File: src/rtl/axis_dest_classifier.sv
// AXI-Stream per-packet tdest tagger with registered output and skid buffer.
// Optional `AXIS_DEST_CLASSIFIER_DROP_EN: drop packets whose selector is out of range, adds drop_pulse.
`timescale 1ns/1ps
module axis_dest_classifier #(
    parameter int AXIS_BYTES     = 1,
    parameter int AXIS_USER_BITS = 1,
    parameter int NUM_DESTS      = 2,
    parameter int SEL_BYTE       = 0,
    parameter int DEFAULT_DEST   = 0,
    localparam int DEST_BITS     = (NUM_DESTS == 1) ? 1 : $clog2(NUM_DESTS)
) (
    input  logic                      clk,
    input  logic                      sreset,
    output logic                      axis_i_tready,
    input  logic                      axis_i_tvalid,
    input  logic                      axis_i_tlast,
    input  logic [AXIS_BYTES*8-1:0]   axis_i_tdata,
    input  logic [AXIS_USER_BITS-1:0] axis_i_tuser,
    input  logic                      axis_o_tready,
    output logic                      axis_o_tvalid,
    output logic                      axis_o_tlast,
    output logic [AXIS_BYTES*8-1:0]   axis_o_tdata,
    output logic [AXIS_USER_BITS-1:0] axis_o_tuser,
`ifdef AXIS_DEST_CLASSIFIER_DROP_EN
    output logic                      drop_pulse,
`endif
    output logic [DEST_BITS-1:0]      axis_o_tdest
);

    localparam int DW = AXIS_BYTES * 8;
    localparam int PW = 1 + AXIS_USER_BITS + DW + DEST_BITS;

`ifdef AXIS_DEST_CLASSIFIER_DROP_EN
    typedef enum logic [1:0] {HEAD, BODY, DROP} state_t;
`else
    typedef enum logic [0:0] {HEAD, BODY} state_t;
`endif

    state_t               state, state_nxt;
    logic [DEST_BITS-1:0] cur_dest, head_dest, tag_dest;
    logic [7:0]           sel;
    logic                 in_range, in_fire, drop_beat, push;
    logic                 in_ready, out_valid, skid_valid;
    logic [PW-1:0]        in_beat, out_beat, skid_beat;

    assign axis_i_tready = in_ready;
    assign in_fire       = axis_i_tvalid && in_ready;
    assign sel           = axis_i_tdata[8*SEL_BYTE +: 8];
    // full 8-bit compare so e.g. sel=0x04 never aliases onto dest 0
    assign in_range      = 32'(sel) < 32'(NUM_DESTS);
    assign head_dest     = in_range ? DEST_BITS'(sel) : DEST_BITS'(DEFAULT_DEST);
    assign push          = in_fire && !drop_beat;
    assign in_beat       = {axis_i_tlast, axis_i_tuser, axis_i_tdata, tag_dest};

    always_comb begin
        state_nxt = state;
        tag_dest  = cur_dest;
        drop_beat = 1'b0;
        case (state)
            HEAD: begin
                tag_dest = head_dest;
`ifdef AXIS_DEST_CLASSIFIER_DROP_EN
                drop_beat = !in_range;
                if (in_fire && !axis_i_tlast)
                    state_nxt = in_range ? BODY : DROP;
`else
                if (in_fire && !axis_i_tlast)
                    state_nxt = BODY;
`endif
            end
            BODY: begin
                if (in_fire && axis_i_tlast)
                    state_nxt = HEAD;
            end
`ifdef AXIS_DEST_CLASSIFIER_DROP_EN
            DROP: begin
                drop_beat = 1'b1;
                if (in_fire && axis_i_tlast)
                    state_nxt = HEAD;
            end
`endif
            default: state_nxt = HEAD;
        endcase
    end

    always_ff @(posedge clk) begin
        if (sreset) begin
            state    <= HEAD;
            cur_dest <= '0;
        end else begin
            state <= state_nxt;
            if (in_fire && state == HEAD)
                cur_dest <= head_dest;
        end
    end

    // Output register backed by one skid slot; ready depends only on next skid occupancy.
    always_ff @(posedge clk) begin
        if (sreset) begin
            in_ready   <= 1'b0;
            out_valid  <= 1'b0;
            skid_valid <= 1'b0;
            out_beat   <= '0;
            skid_beat  <= '0;
        end else begin
            if (!out_valid || axis_o_tready) begin
                if (skid_valid) begin
                    out_valid  <= 1'b1;
                    out_beat   <= skid_beat;
                    skid_valid <= push;
                    if (push)
                        skid_beat <= in_beat;
                end else begin
                    out_valid <= push;
                    if (push)
                        out_beat <= in_beat;
                end
            end else if (push) begin
                skid_valid <= 1'b1;
                skid_beat  <= in_beat;
            end
            in_ready <= !((out_valid && !axis_o_tready) ? (skid_valid || push)
                                                        : (skid_valid && push));
        end
    end

`ifdef AXIS_DEST_CLASSIFIER_DROP_EN
    always_ff @(posedge clk) begin
        if (sreset)
            drop_pulse <= 1'b0;
        else
            drop_pulse <= in_fire && drop_beat && axis_i_tlast;
    end
`endif

    assign axis_o_tvalid = out_valid;
    assign {axis_o_tlast, axis_o_tuser, axis_o_tdata, axis_o_tdest} = out_beat;

endmodule

File: config.mk
export PLATFORM = ihp-sg13g2
export DESIGN_NAME = axis_dest_classifier
export DESIGN_NICKNAME = d
export VERILOG_FILES = /design/src/rtl/axis_dest_classifier.sv
export SDC_FILE = /design/constraint.sdc
export NUM_CORES = 1
export LEC_CHECK = 0
export BUFFER_PORTS_ARGS = -buffer_cell sg13g2_buf_2
export CORE_MARGIN = 25
export CORE_UTILIZATION = 40
export CTS_CLUSTER_SIZE = 7
export DETAILED_ROUTE_END_ITERATION = 6
export PLACE_DENSITY_LB_ADDON = 0.2
export SYNTH_ARGS = -nofsm -noshare
export SYNTH_HDL_FRONTEND = slang
export SYNTH_SLANG_ARGS = --single-unit
File: constraint.sdc
create_clock -name clk -period 2.3 [get_ports clk]
set_clock_uncertainty 0.1 [all_clocks]
set_input_delay 0.23 -clock clk [delete_from_list [all_inputs] [get_ports clk]]
set_output_delay 0.23 -clock clk [all_outputs]
set_load 0.005 [all_outputs]
==> key figures, run 1 <==
Global route
  – Vias in the first global route: 1171
  – First-pass GRT wire length: around 7000 um
  – Global Route Usage Sum: 0.03962
  – Initial antenna violation count: 0
  – Total grt overflow: 0
  – Pin count of the biggest net entering global routing: 9

Clock network
  – Clock buffer depth: 2
  – Post-CTS Setup Repair Bufs: 0
  – Clock tree from TritonCTS: built
  – CTS H-tree lvls: 2
  – CTS buffer count: 5
  – Clock insertion delay at the later pin of the skew report: 0.20 ns
  – Clk sinks: 27
  – # resized after CTS: 0
  – Clock slew at reported path FFs: roughly 0.050 ns
  – Hold-fix buffers, CTS: 0
  – CTS root buf: buf_4

Die
  – Die W: between 100 and 150 um
  – Cell Rows: 20
  – Die H: between 100 and 150 um
  – IO Pins: 27
  – Initial Util: 0.4128
  – TAP cells: 0
  – Core area: between 0.005 and 0.006 mm2
  – DIE AREA: 0.01623 mm2

Critical path
  – Slowest cell delay on critical path: approximately 0.32 ns
  – CP required: 2.26 ns
  – Crit end category: register
  – Crit path launch type: register
  – Buf+Inv Stages, Crit Path: 3
  – Worst path cell trace: buf_1 -> inv_1 -> a21oi_1 -> buf_1 -> nor2_1 -> nor4_2
  – Crit path max-delay family: buffers and inverters
  – Worst-path maximum fanout: 8
  – Worst path most repeated cell: buf_1
  – Setup CP Type: register to register
  – Slowest CP cell: dfrbpq_1
  – WP data arrival: 1.53 ns

STA
  – Final Hold Vio Count: 0
  – Rel. slew slack: 0.8757
  – RSZ-0062 raised after global routing: no
  – Worst-Margin Slew: 0.3116 ns
  – Fin Setup TNS: 0 ns
  – # setup viols final: 0
  – Final worst-path cycle share: 0.6819
  – Period minus WS final: ~1.6 ns
  – Max-fanout violation count: 0
  – Fin. max-slew vios: 0
  – Max Clock Freq: around 640 MHz

Synth
  – Cells after synthesis: approximately 140
  – Sequential share of the synthesized area: 0.5519
  – Syn avg cell area: 16.88 um2
  – Yosys warns: 1
  – Synthesized area: roughly 0.0024 mm2
  – Post-synth cell types: 20
  – Register bit total from synthesis: 27

Job
  – Max cap viols: 0

Drt
  – Detail Route Antenna Nets: 0
  – Via Count: 1071
  – Metal4 WL: about 47 um
  – Max Used Layer: Metal4
  – Detailed Route Iter0 Violations: 46
  – Metal3 wire length: 1964 um
  – DR WL/cell: about 23 um
  – WL final: 4530 um
  – First drt pass iteration count: 4
  – DRC violations left: 0
  – Routed Metal2 length: ~2500 um
  – DR vias/cell: around 5.4

Placement
  – IO Port Bufs: 26
  – DP HPWL: between 3000 and 4000 um
  – RePlAce Congestion: about 0.50

Power
  – LEAKAGE: approximately 0.19 uW
  – PD cells: 314.0 mW/mm2
  – VDD IR max: approximately 1400 uV

Final layout
  – Layout cell share with drive strength beyond 1: 0.1650
  – Area grow syn2layout: 20.36%
  – Final nets: roughly 220
  – Most frequent cells in the layout: dfrbpq_1, tiehi, buf_2, nor2_1, nand2_1
  – Final Core Density: 0.4969
  – # diodes: 0

Min path
  – Worst hold path class: primary input to register

Status
  – Outcome: finished, final reports clean
==> registers in the layout, summed over array words and instances, names as in the netlist <==
name and count:
skid_valid 1, skid_beat 11, state 1, cur_dest 1, axis_i_tready 1, axis_o_tvalid 1, out_beat 11
==> worst paths after layout <==
kind,startpoint,endpoint,slack (ns),cells after the start
min,sreset,out_beat[10],0.09,2
max reg2reg,skid_valid,out_beat[0],0.73,6
max,skid_valid,out_beat[0],0.73,6
min reg2reg,skid_beat[1],skid_beat[1],0.21,2
==> synthesized netlist by cell type <==
cell | instances | area share
o21ai_1 | 4 | 0.015
nand2_1 | 24 | 0.073
buf_2 | 4 | 0.015
nor2b_1 | 1 | 0.0038
a21oi_1 | 15 | 0.057
or4_1 | 1 | 0.0061
dfrbpq_1 | 27 | 0.55
nor4_2 | 2 | 0.018
tiehi | 1 | 0.0030
nor4_1 | 1 | 0.0045
or2_1 | 1 | 0.0038
nor2_1 | 25 | 0.076
buf_4 | 1 | 0.0061
nand2b_1 | 3 | 0.011
inv_1 | 1 | 0.0023
nand3b_1 | 1 | 0.0053
nor3_1 | 14 | 0.053
and2_1 | 2 | 0.0076
mux2_1 | 10 | 0.076
buf_1 | 4 | 0.012
==> cells by family (layout without fill, tap and decap cells) <==
group | Yosys count | after routing | share of synthesized area
other cells | 1 | 27 | 0.003028
flops | 27 | 27 | 0.5519
buf+inv | 10 | 42 | 0.03558
compound gates | 19 | 19 | 0.07192
simple gates | 75 | 75 | 0.2619
mux | 10 | 10 | 0.07570
==> where the power goes <==
part | internal (uW) | switching [uW]
Combinational | 29.5 | 36.3
Clock | 81.8 | 99.2
Sequential | 653 | 5.90
Total | 764 | 141
==> routing by layer <==
metal   vias up  GRT usage
Metal1      585          -
Metal2      476    0.09980
Metal3       10    0.06293
Metal4        0          0
Metal5        -          0
==> layout make-up <==
type / instances / area, um2
fillers: 364 / 2921
multi-input cells: 104 / 981.6
repair buffers: 35 / 301.2
tie cells: 27 / 196.0
flip-flops and latches: 27 / 1323
clock inverters: 1 / 5.443
inverters: 1 / 5.443
clock buffers: 5 / 72.58
==> per-stage QoR <==
| stage | power, uW | setup WS [ns] | std cells | hold WS, ns | area [um2] |
|---|---|---|---|---|---|
| after CTS | 913.5 | 0.7443 | 200 | 0.08426 | 2885 |
| after detailed placement | 734.4 | 0.7596 | 194 | 0.1946 | 2807 |
| after global routing | 939.5 | 0.5948 | 200 | 0.08074 | 2885 |
| after global placement | 733.8 | 0.8132 | 194 | 0.1872 | 2807 |
| after floorplan | 703.0 | 1.277 | 168 | 0.1777 | 2586 |
| final | 905.8 | 0.7317 | 200 | 0.08854 | 2885 |
(Power assumes the default switching activity.)
==> inputs of run 2 (changes only) <==
Clock period 2.3 ns to 1.4 ns, I/O delays scaled along.
==> key figures, run 2 (synthesis results as in run 1) <==
Final layout
  – Filler cells: 359 (was 364)
  – Layout cell share with drive strength beyond 1: 0.1791 (was 0.1650)
  – Top flop regs: out_beat (11), skid_beat (11) (unchanged)
  – Commonest non-fill, non-tap cell in the layout: buf_2
  – Most frequent cells in the layout: buf_2, dfrbpq_1, tiehi, nor2_1, nand2_1 (was dfrbpq_1, tiehi, buf_2, nor2_1, nand2_1)
  – Area grow syn2layout: 20.89% (was 20.36%)
  – Register Area: 0.001323 mm2 (unchanged)
  – Multi-input logic area: 981.6 um2 (unchanged)
  – Final nets: 216 (was 215)
  – # diodes: 0 (unchanged)
  – Finished Layout Cells: 201 (was 200)

Critical path
  – Worst R2R Path Depth: 5 (was 6)
  – Crit end category: register (unchanged)
  – WP data arrival: 1.18 ns (was 1.53 ns)
  – Setup CP Type: register to register (unchanged)
  – CP required: 1.36 ns (was 2.26 ns)
  – R2r startpoint: axis_i_tready (was skid_valid)
  – Crit path launch type: register (unchanged)
  – FF-to-FF End: out_beat[2] (was out_beat[0])
  – Reg2Reg Setup Slack: 0.19 ns (was 0.73 ns)
  – Worst-path maximum fanout: 7 (was 8)

Drt
  – Via Count: 1048 (was 1071)
  – DR WL/cell: 21.89 um (was 22.65 um)
  – Detailed Route Iter0 Violations: 87 (was 46)
  – Detail Route Antenna Nets: 0 (unchanged)
  – DRC violations left: 0 (unchanged)
  – First drt pass iteration count: 4 (unchanged)
  – DR vias/cell: 5.214 (was 5.355)
  – WL final: 4400 um (was 4530 um)

STA
  – Fin. max-slew vios: 0 (unchanged)
  – Period minus WS final: 1.213 ns (was 1.568 ns)
  – Worst-Margin Slew: 0.3113 ns (was 0.3116 ns)
  – # setup viols final: 0 (unchanged)
  – Final Hold Vio Count: 0 (unchanged)
  – Final hold slack: 0.01655 ns (was 0.08854 ns)
  – Max-fanout violation count: 0 (unchanged)
  – Fin Setup TNS: 0 ns (unchanged)
  – Final worst-path cycle share: 0.8666 (was 0.6819)
  – Max Clock Freq: 824.3 MHz (was 637.6 MHz)
  – Rel. slew slack: 0.8759 (was 0.8757)
  – RSZ-0062 raised after global routing: no (unchanged)
  – Post-route setup slack: 0.1868 ns (was 0.7317 ns)

Clock network
  – Clock insertion delay at the later pin of the skew report: 0.20 ns (about the same)
  – CTS buffer count: 5 (unchanged)
  – Clk sinks: 27 (unchanged)
  – # resized after CTS: 0 (unchanged)
  – Clock buffer depth: 2 (unchanged)
  – Hold-fix buffers, CTS: 0 (unchanged)
  – Post-CTS Setup Repair Bufs: 0 (unchanged)
  – CTS H-tree lvls: 2 (unchanged)
  – CTS root buf: buf_4 (unchanged)
  – Clock slew at reported path FFs: 0.05 ns (about the same)
  – Clock tree from TritonCTS: built (unchanged)

Die
  – Core area: 0.005806 mm2 (unchanged)
  – Die H: 127.4 um (unchanged)
  – IO Pins: 27 (unchanged)
  – Initial Util: 0.4128 (unchanged)
  – Cell Rows: 20 (unchanged)
  – TAP cells: 0 (unchanged)
  – Die W: 127.4 um (unchanged)
  – DIE AREA: 0.01623 mm2 (unchanged)

Min path
  – Hold Path Sink: skid_beat[6] (was out_beat[10])
  – Launch point of the worst hold path: sreset (unchanged)
  – Hold Path Depth: 2 (unchanged)
  – Worst hold path class: primary input to register (unchanged)

Placement
  – IO Port Bufs: 26 (unchanged)
  – DP HPWL: 3555 um (was 3702 um)
  – DP Worst Slack: 0.1965 ns (was 0.7596 ns)
  – Placed Cells: 195 (was 194)
  – RePlAce Congestion: 0.4936 (was 0.4970)

Power
  – PD cells: 513.8 mW/mm2 (was 314.0 mW/mm2)
  – LEAKAGE: 0.1899 uW (was 0.1888 uW)
  – VDD IR max: 4362 uV (was 1400 uV)

Global route
  – Global Route Usage Sum: 0.03987 (was 0.03962)
  – First-pass GRT wire length: 6955 um (was 7034 um)
  – Initial antenna violation count: 0 (unchanged)
  – Total grt overflow: 0 (unchanged)
  – Vias in the first global route: 1098 (was 1171)
  – Pin count of the biggest net entering global routing: 9 (unchanged)

Status
  – Outcome: finished, final reports clean (unchanged)

Job
  – Max cap viols: 0 (unchanged)
run 2: cell types whose count changed in the layout (fill, tap and decap cells not counted), sizes merged:
cell | previous run | this run
buf | 40 | 41
run 2: power breakdown:
part           switching [uW]  internal, uW
sequential               9.61          1070
clock                     165           134
combinational            58.4          49.0
total                     233          1260
run 2: worst max path at each step:
stage | start | to | slack [ns] | cells after the start
2_1_floorplan | axis_i_tdata[4] | out_beat[0] | 0.47 | 4
3_3_place_gp | axis_i_tvalid | out_beat[6] | 0.23 | 6
3_5_place_dp | axis_i_tready | out_beat[3] | 0.20 | 5
4_1_cts | axis_i_tready | out_beat[3] | 0.17 | 5
5_1_grt | axis_i_tready | out_beat[1] | 0.1 | 5
6_report | axis_i_tready | out_beat[2] | 0.19 | 5
run 2: through the flow:
step,utilization,cell area (um2),power [uW]
after floorplan,-,2586,1155
after detailed placement,0.4856,2820,1205
after global placement,0.4856,2820,1204
after global routing,0.4991,2898,1549
final,0.4991,2898,1489
after CTS,0.4991,2898,1505
run 2: routing by layer:
| layer | track usage | vias up | routed length, um |
|---|---|---|---|
| Metal5 | 0 | - | 0 |
| Metal4 | 0 | 0 | 79 |
| Metal3 | 0.05982 | 15 | 1868 |
| Metal2 | 0.1050 | 444 | 2453 |
| Metal1 | - | 589 | - |
run 2: area by class of cell:
type	count	area share
flip-flops and latches	27	0.4565
multi-input cells	104	0.3388
repair buffers	36	0.1083
tie cells	27	0.06763
clock buffers	5	0.02505
clock inverters	1	0.001879
inverters	1	0.001879
run 2: worst max-delay path, stage by stage (launching register included):
cell,delay [ns]
dfrbpq_1,0.20
nand2_1,0.16
a21oi_1,0.28
buf_2,0.19
nor2_1,0.05
nor3_1,0.10
==> inputs of run 3 (changes only) <==
Settings changed: CORE_UTILIZATION 40 to 49, GPL_ROUTABILITY_DRIVEN set to 0.
==> key figures, run 3 (synthesis results as in run 1) <==
Power
  – VDD IR max: 3363 uV (was 4362 uV)
  – PD cells: 482.1 mW/mm2 (was 513.8 mW/mm2)
  – LEAKAGE: 0.1234 uW (was 0.1899 uW)
  – PnR Total Power: 1421 uW (was 1489 uW)

Clock network
  – Post-CTS Setup Repair Bufs: 0 (unchanged)
  – Hold-fix buffers, CTS: 1 (was 0)
  – Clock buffer depth: 2 (unchanged)
  – Clock tree from TritonCTS: built (unchanged)
  – # resized after CTS: 0 (unchanged)
  – Clock insertion delay at the later pin of the skew report: 0.21 ns (was 0.20 ns)
  – CTS buffer count: 5 (unchanged)
  – CTS root buf: buf_2 (was buf_4)
  – CTS H-tree lvls: 2 (unchanged)
  – Clock slew at reported path FFs: 0.08 ns (was 0.05 ns)
  – Clk sinks: 27 (unchanged)

Die
  – IO Pins: 27 (unchanged)
  – Die H: 119.9 um (was 127.4 um)
  – TAP cells: 0 (unchanged)
  – Cell Rows: 18 (was 20)
  – DIE AREA: 0.01439 mm2 (was 0.01623 mm2)
  – Core area: 0.004703 mm2 (was 0.005806 mm2)
  – Initial Util: 0.5096 (was 0.4128)
  – Die W: 119.9 um (was 127.4 um)

Global route
  – Pin count of the biggest net entering global routing: 9 (unchanged)
  – Initial antenna violation count: 0 (unchanged)
  – Vias in the first global route: 1133 (was 1098)
  – Total grt overflow: 0 (unchanged)
  – Global Route Usage Sum: 0.04239 (was 0.03987)
  – First-pass GRT wire length: 6638 um (was 6955 um)

Min path
  – Hold Path Depth: 3 (was 2)
  – Hold Path Sink: skid_beat[2] (was skid_beat[6])
  – Worst hold path class: primary input to register (unchanged)
  – Launch point of the worst hold path: axis_i_tdata[1] (was sreset)

Critical path
  – Crit end category: register (unchanged)
  – Slowest CP cell: dlygate4sd3_1 (was a21oi_1)
  – Setup CP Type: primary input to register (was register to register)
  – Worst path most repeated cell: nor4_2
  – Worst R2R Path Depth: 5 (unchanged)
  – Crit path launch type: primary input (was register)
  – Worst path cell trace: dlygate4sd3_1 -> buf_2 -> or4_1 -> nor4_2 -> nor4_1 -> nor4_2 (was nand2_1 -> a21oi_1 -> buf_2 -> nor2_1 -> nor3_1)
  – Crit path max-delay family: simple AND/OR/NAND/NOR gates (unchanged)
  – WP data arrival: 1.21 ns (was 1.18 ns)
  – Reg2Reg Setup Slack: 0.25 ns (was 0.19 ns)
  – CP required: 1.36 ns (about the same)
  – Slowest cell delay on critical path: 0.36 ns (was 0.28 ns)
  – Worst-path maximum fanout: 3 (was 7)
  – Buf+Inv Stages, Crit Path: 2 (was 1)
  – Worst setup path startpoint: axis_i_tdata[7] (was axis_i_tready)
  – R2r startpoint: axis_i_tready (unchanged)
  – FF-to-FF End: out_beat[5] (was out_beat[2])

Drt
  – First drt pass iteration count: 4 (unchanged)
  – Detail Route Antenna Nets: 0 (unchanged)
  – WL final: 4284 um (was 4400 um)
  – Via Count: 1076 (was 1048)
  – DR WL/cell: 20.80 um (was 21.89 um)
  – Detailed Route Iter0 Violations: 59 (was 87)
  – DRC violations left: 0 (unchanged)
  – DR vias/cell: 5.223 (was 5.214)

Status
  – Outcome: finished, final reports clean (unchanged)

Job
  – Max cap viols: 0 (unchanged)

Placement
  – Area of placed instances: 0.002816 mm2 (was 0.002820 mm2)
  – Placed Cells: 195 (unchanged)
  – IO Port Bufs: 26 (unchanged)
  – DP HPWL: 3534 um (was 3555 um)

STA
  – Max Clock Freq: 800.7 MHz (was 824.3 MHz)
  – Max-fanout violation count: 0 (unchanged)
  – # setup viols final: 0 (unchanged)
  – Final worst-path cycle share: 0.8920 (was 0.8666)
  – Worst-Margin Slew: 0.2678 ns (was 0.3113 ns)
  – RSZ-0062 raised after global routing: no (unchanged)
  – Rel. slew slack: 0.8932 (was 0.8759)
  – Fin. max-slew vios: 0 (unchanged)
  – Fin Setup TNS: 0 ns (unchanged)
  – Final Hold Vio Count: 0 (unchanged)
  – Period minus WS final: 1.249 ns (was 1.213 ns)

Final layout
  – Final Core Density: 0.6269 (was 0.4991)
  – # diodes: 0 (unchanged)
  – Layout cell share with drive strength beyond 1: 0.1650 (was 0.1791)
  – Final Instance Area: 0.002948 mm2 (was 0.002898 mm2)
  – Most frequent cells in the layout: buf_2, dfrbpq_1, tiehi, nor2_1, nand2_1 (unchanged)
  – Final nets: 221 (was 216)
  – Filler cells: 249 (was 359)
  – Area grow syn2layout: 23.01% (was 20.89%)
  – Top flop regs: out_beat (11), skid_beat (11) (unchanged)
  – Finished Layout Cells: 206 (was 201)
  – Commonest non-fill, non-tap cell in the layout: buf_2 (unchanged)
[run 3: cell types whose count changed in the layout (fill, tap and decap cells not counted)]
cell           change
buf_1              +2
buf_2              +3
buf_4              -5
dlygate4sd3_1      +5
[run 3: cell type report]
cell class,count,area (um2),area share
Clock inverter,1,5.443,0.001846
Multi-Input combinational cell,104,981.6,0.3329
Clock buffer,5,45.36,0.01538
Tie cell,27,196.0,0.06646
Sequential cell,27,1323,0.4486
Timing Repair Buffer,41,391.9,0.1329
Inverter,1,5.443,0.001846
[run 3: where the power goes]
group | switching (uW) | internal [uW]
combinational | 60.6 | 55.6
sequential | 9.70 | 1060
clock | 157 | 74.3
total | 227 | 1190
[run 3: per-stage QoR]
stage | hold slack [ns] | setup WS, ns
finish | 0.004856 | 0.1511
global route | 0.01052 | 0.1112
CTS | 0.00006878 | 0.2544
detailed placement | 0.1894 | 0.2769
global placement | 0.1856 | 0.3128
floorplan | 0.1458 | 0.4672
[run 3: worst min-delay path, cell delays in order]
cell and delay [ns]:
buf_2 0.06, nand2_1 0.03, a21oi_1 0.05
[run 3: how the worst max path moves through the flow]
stage,cells after the start,to
6_report,6,out_beat[0]
3_5_place_dp,5,out_beat[0]
4_1_cts,5,out_beat[4]
3_3_place_gp,6,out_beat[2]
2_1_floorplan,4,out_beat[0]
5_1_grt,5,out_beat[4]
[run 3: per-layer routing]
metal | routed length [um] | global-route usage
Metal5 | 0 | 0
Metal4 | 28 | 0
Metal3 | 1926 | 0.06838
Metal2 | 2328 | 0.1055
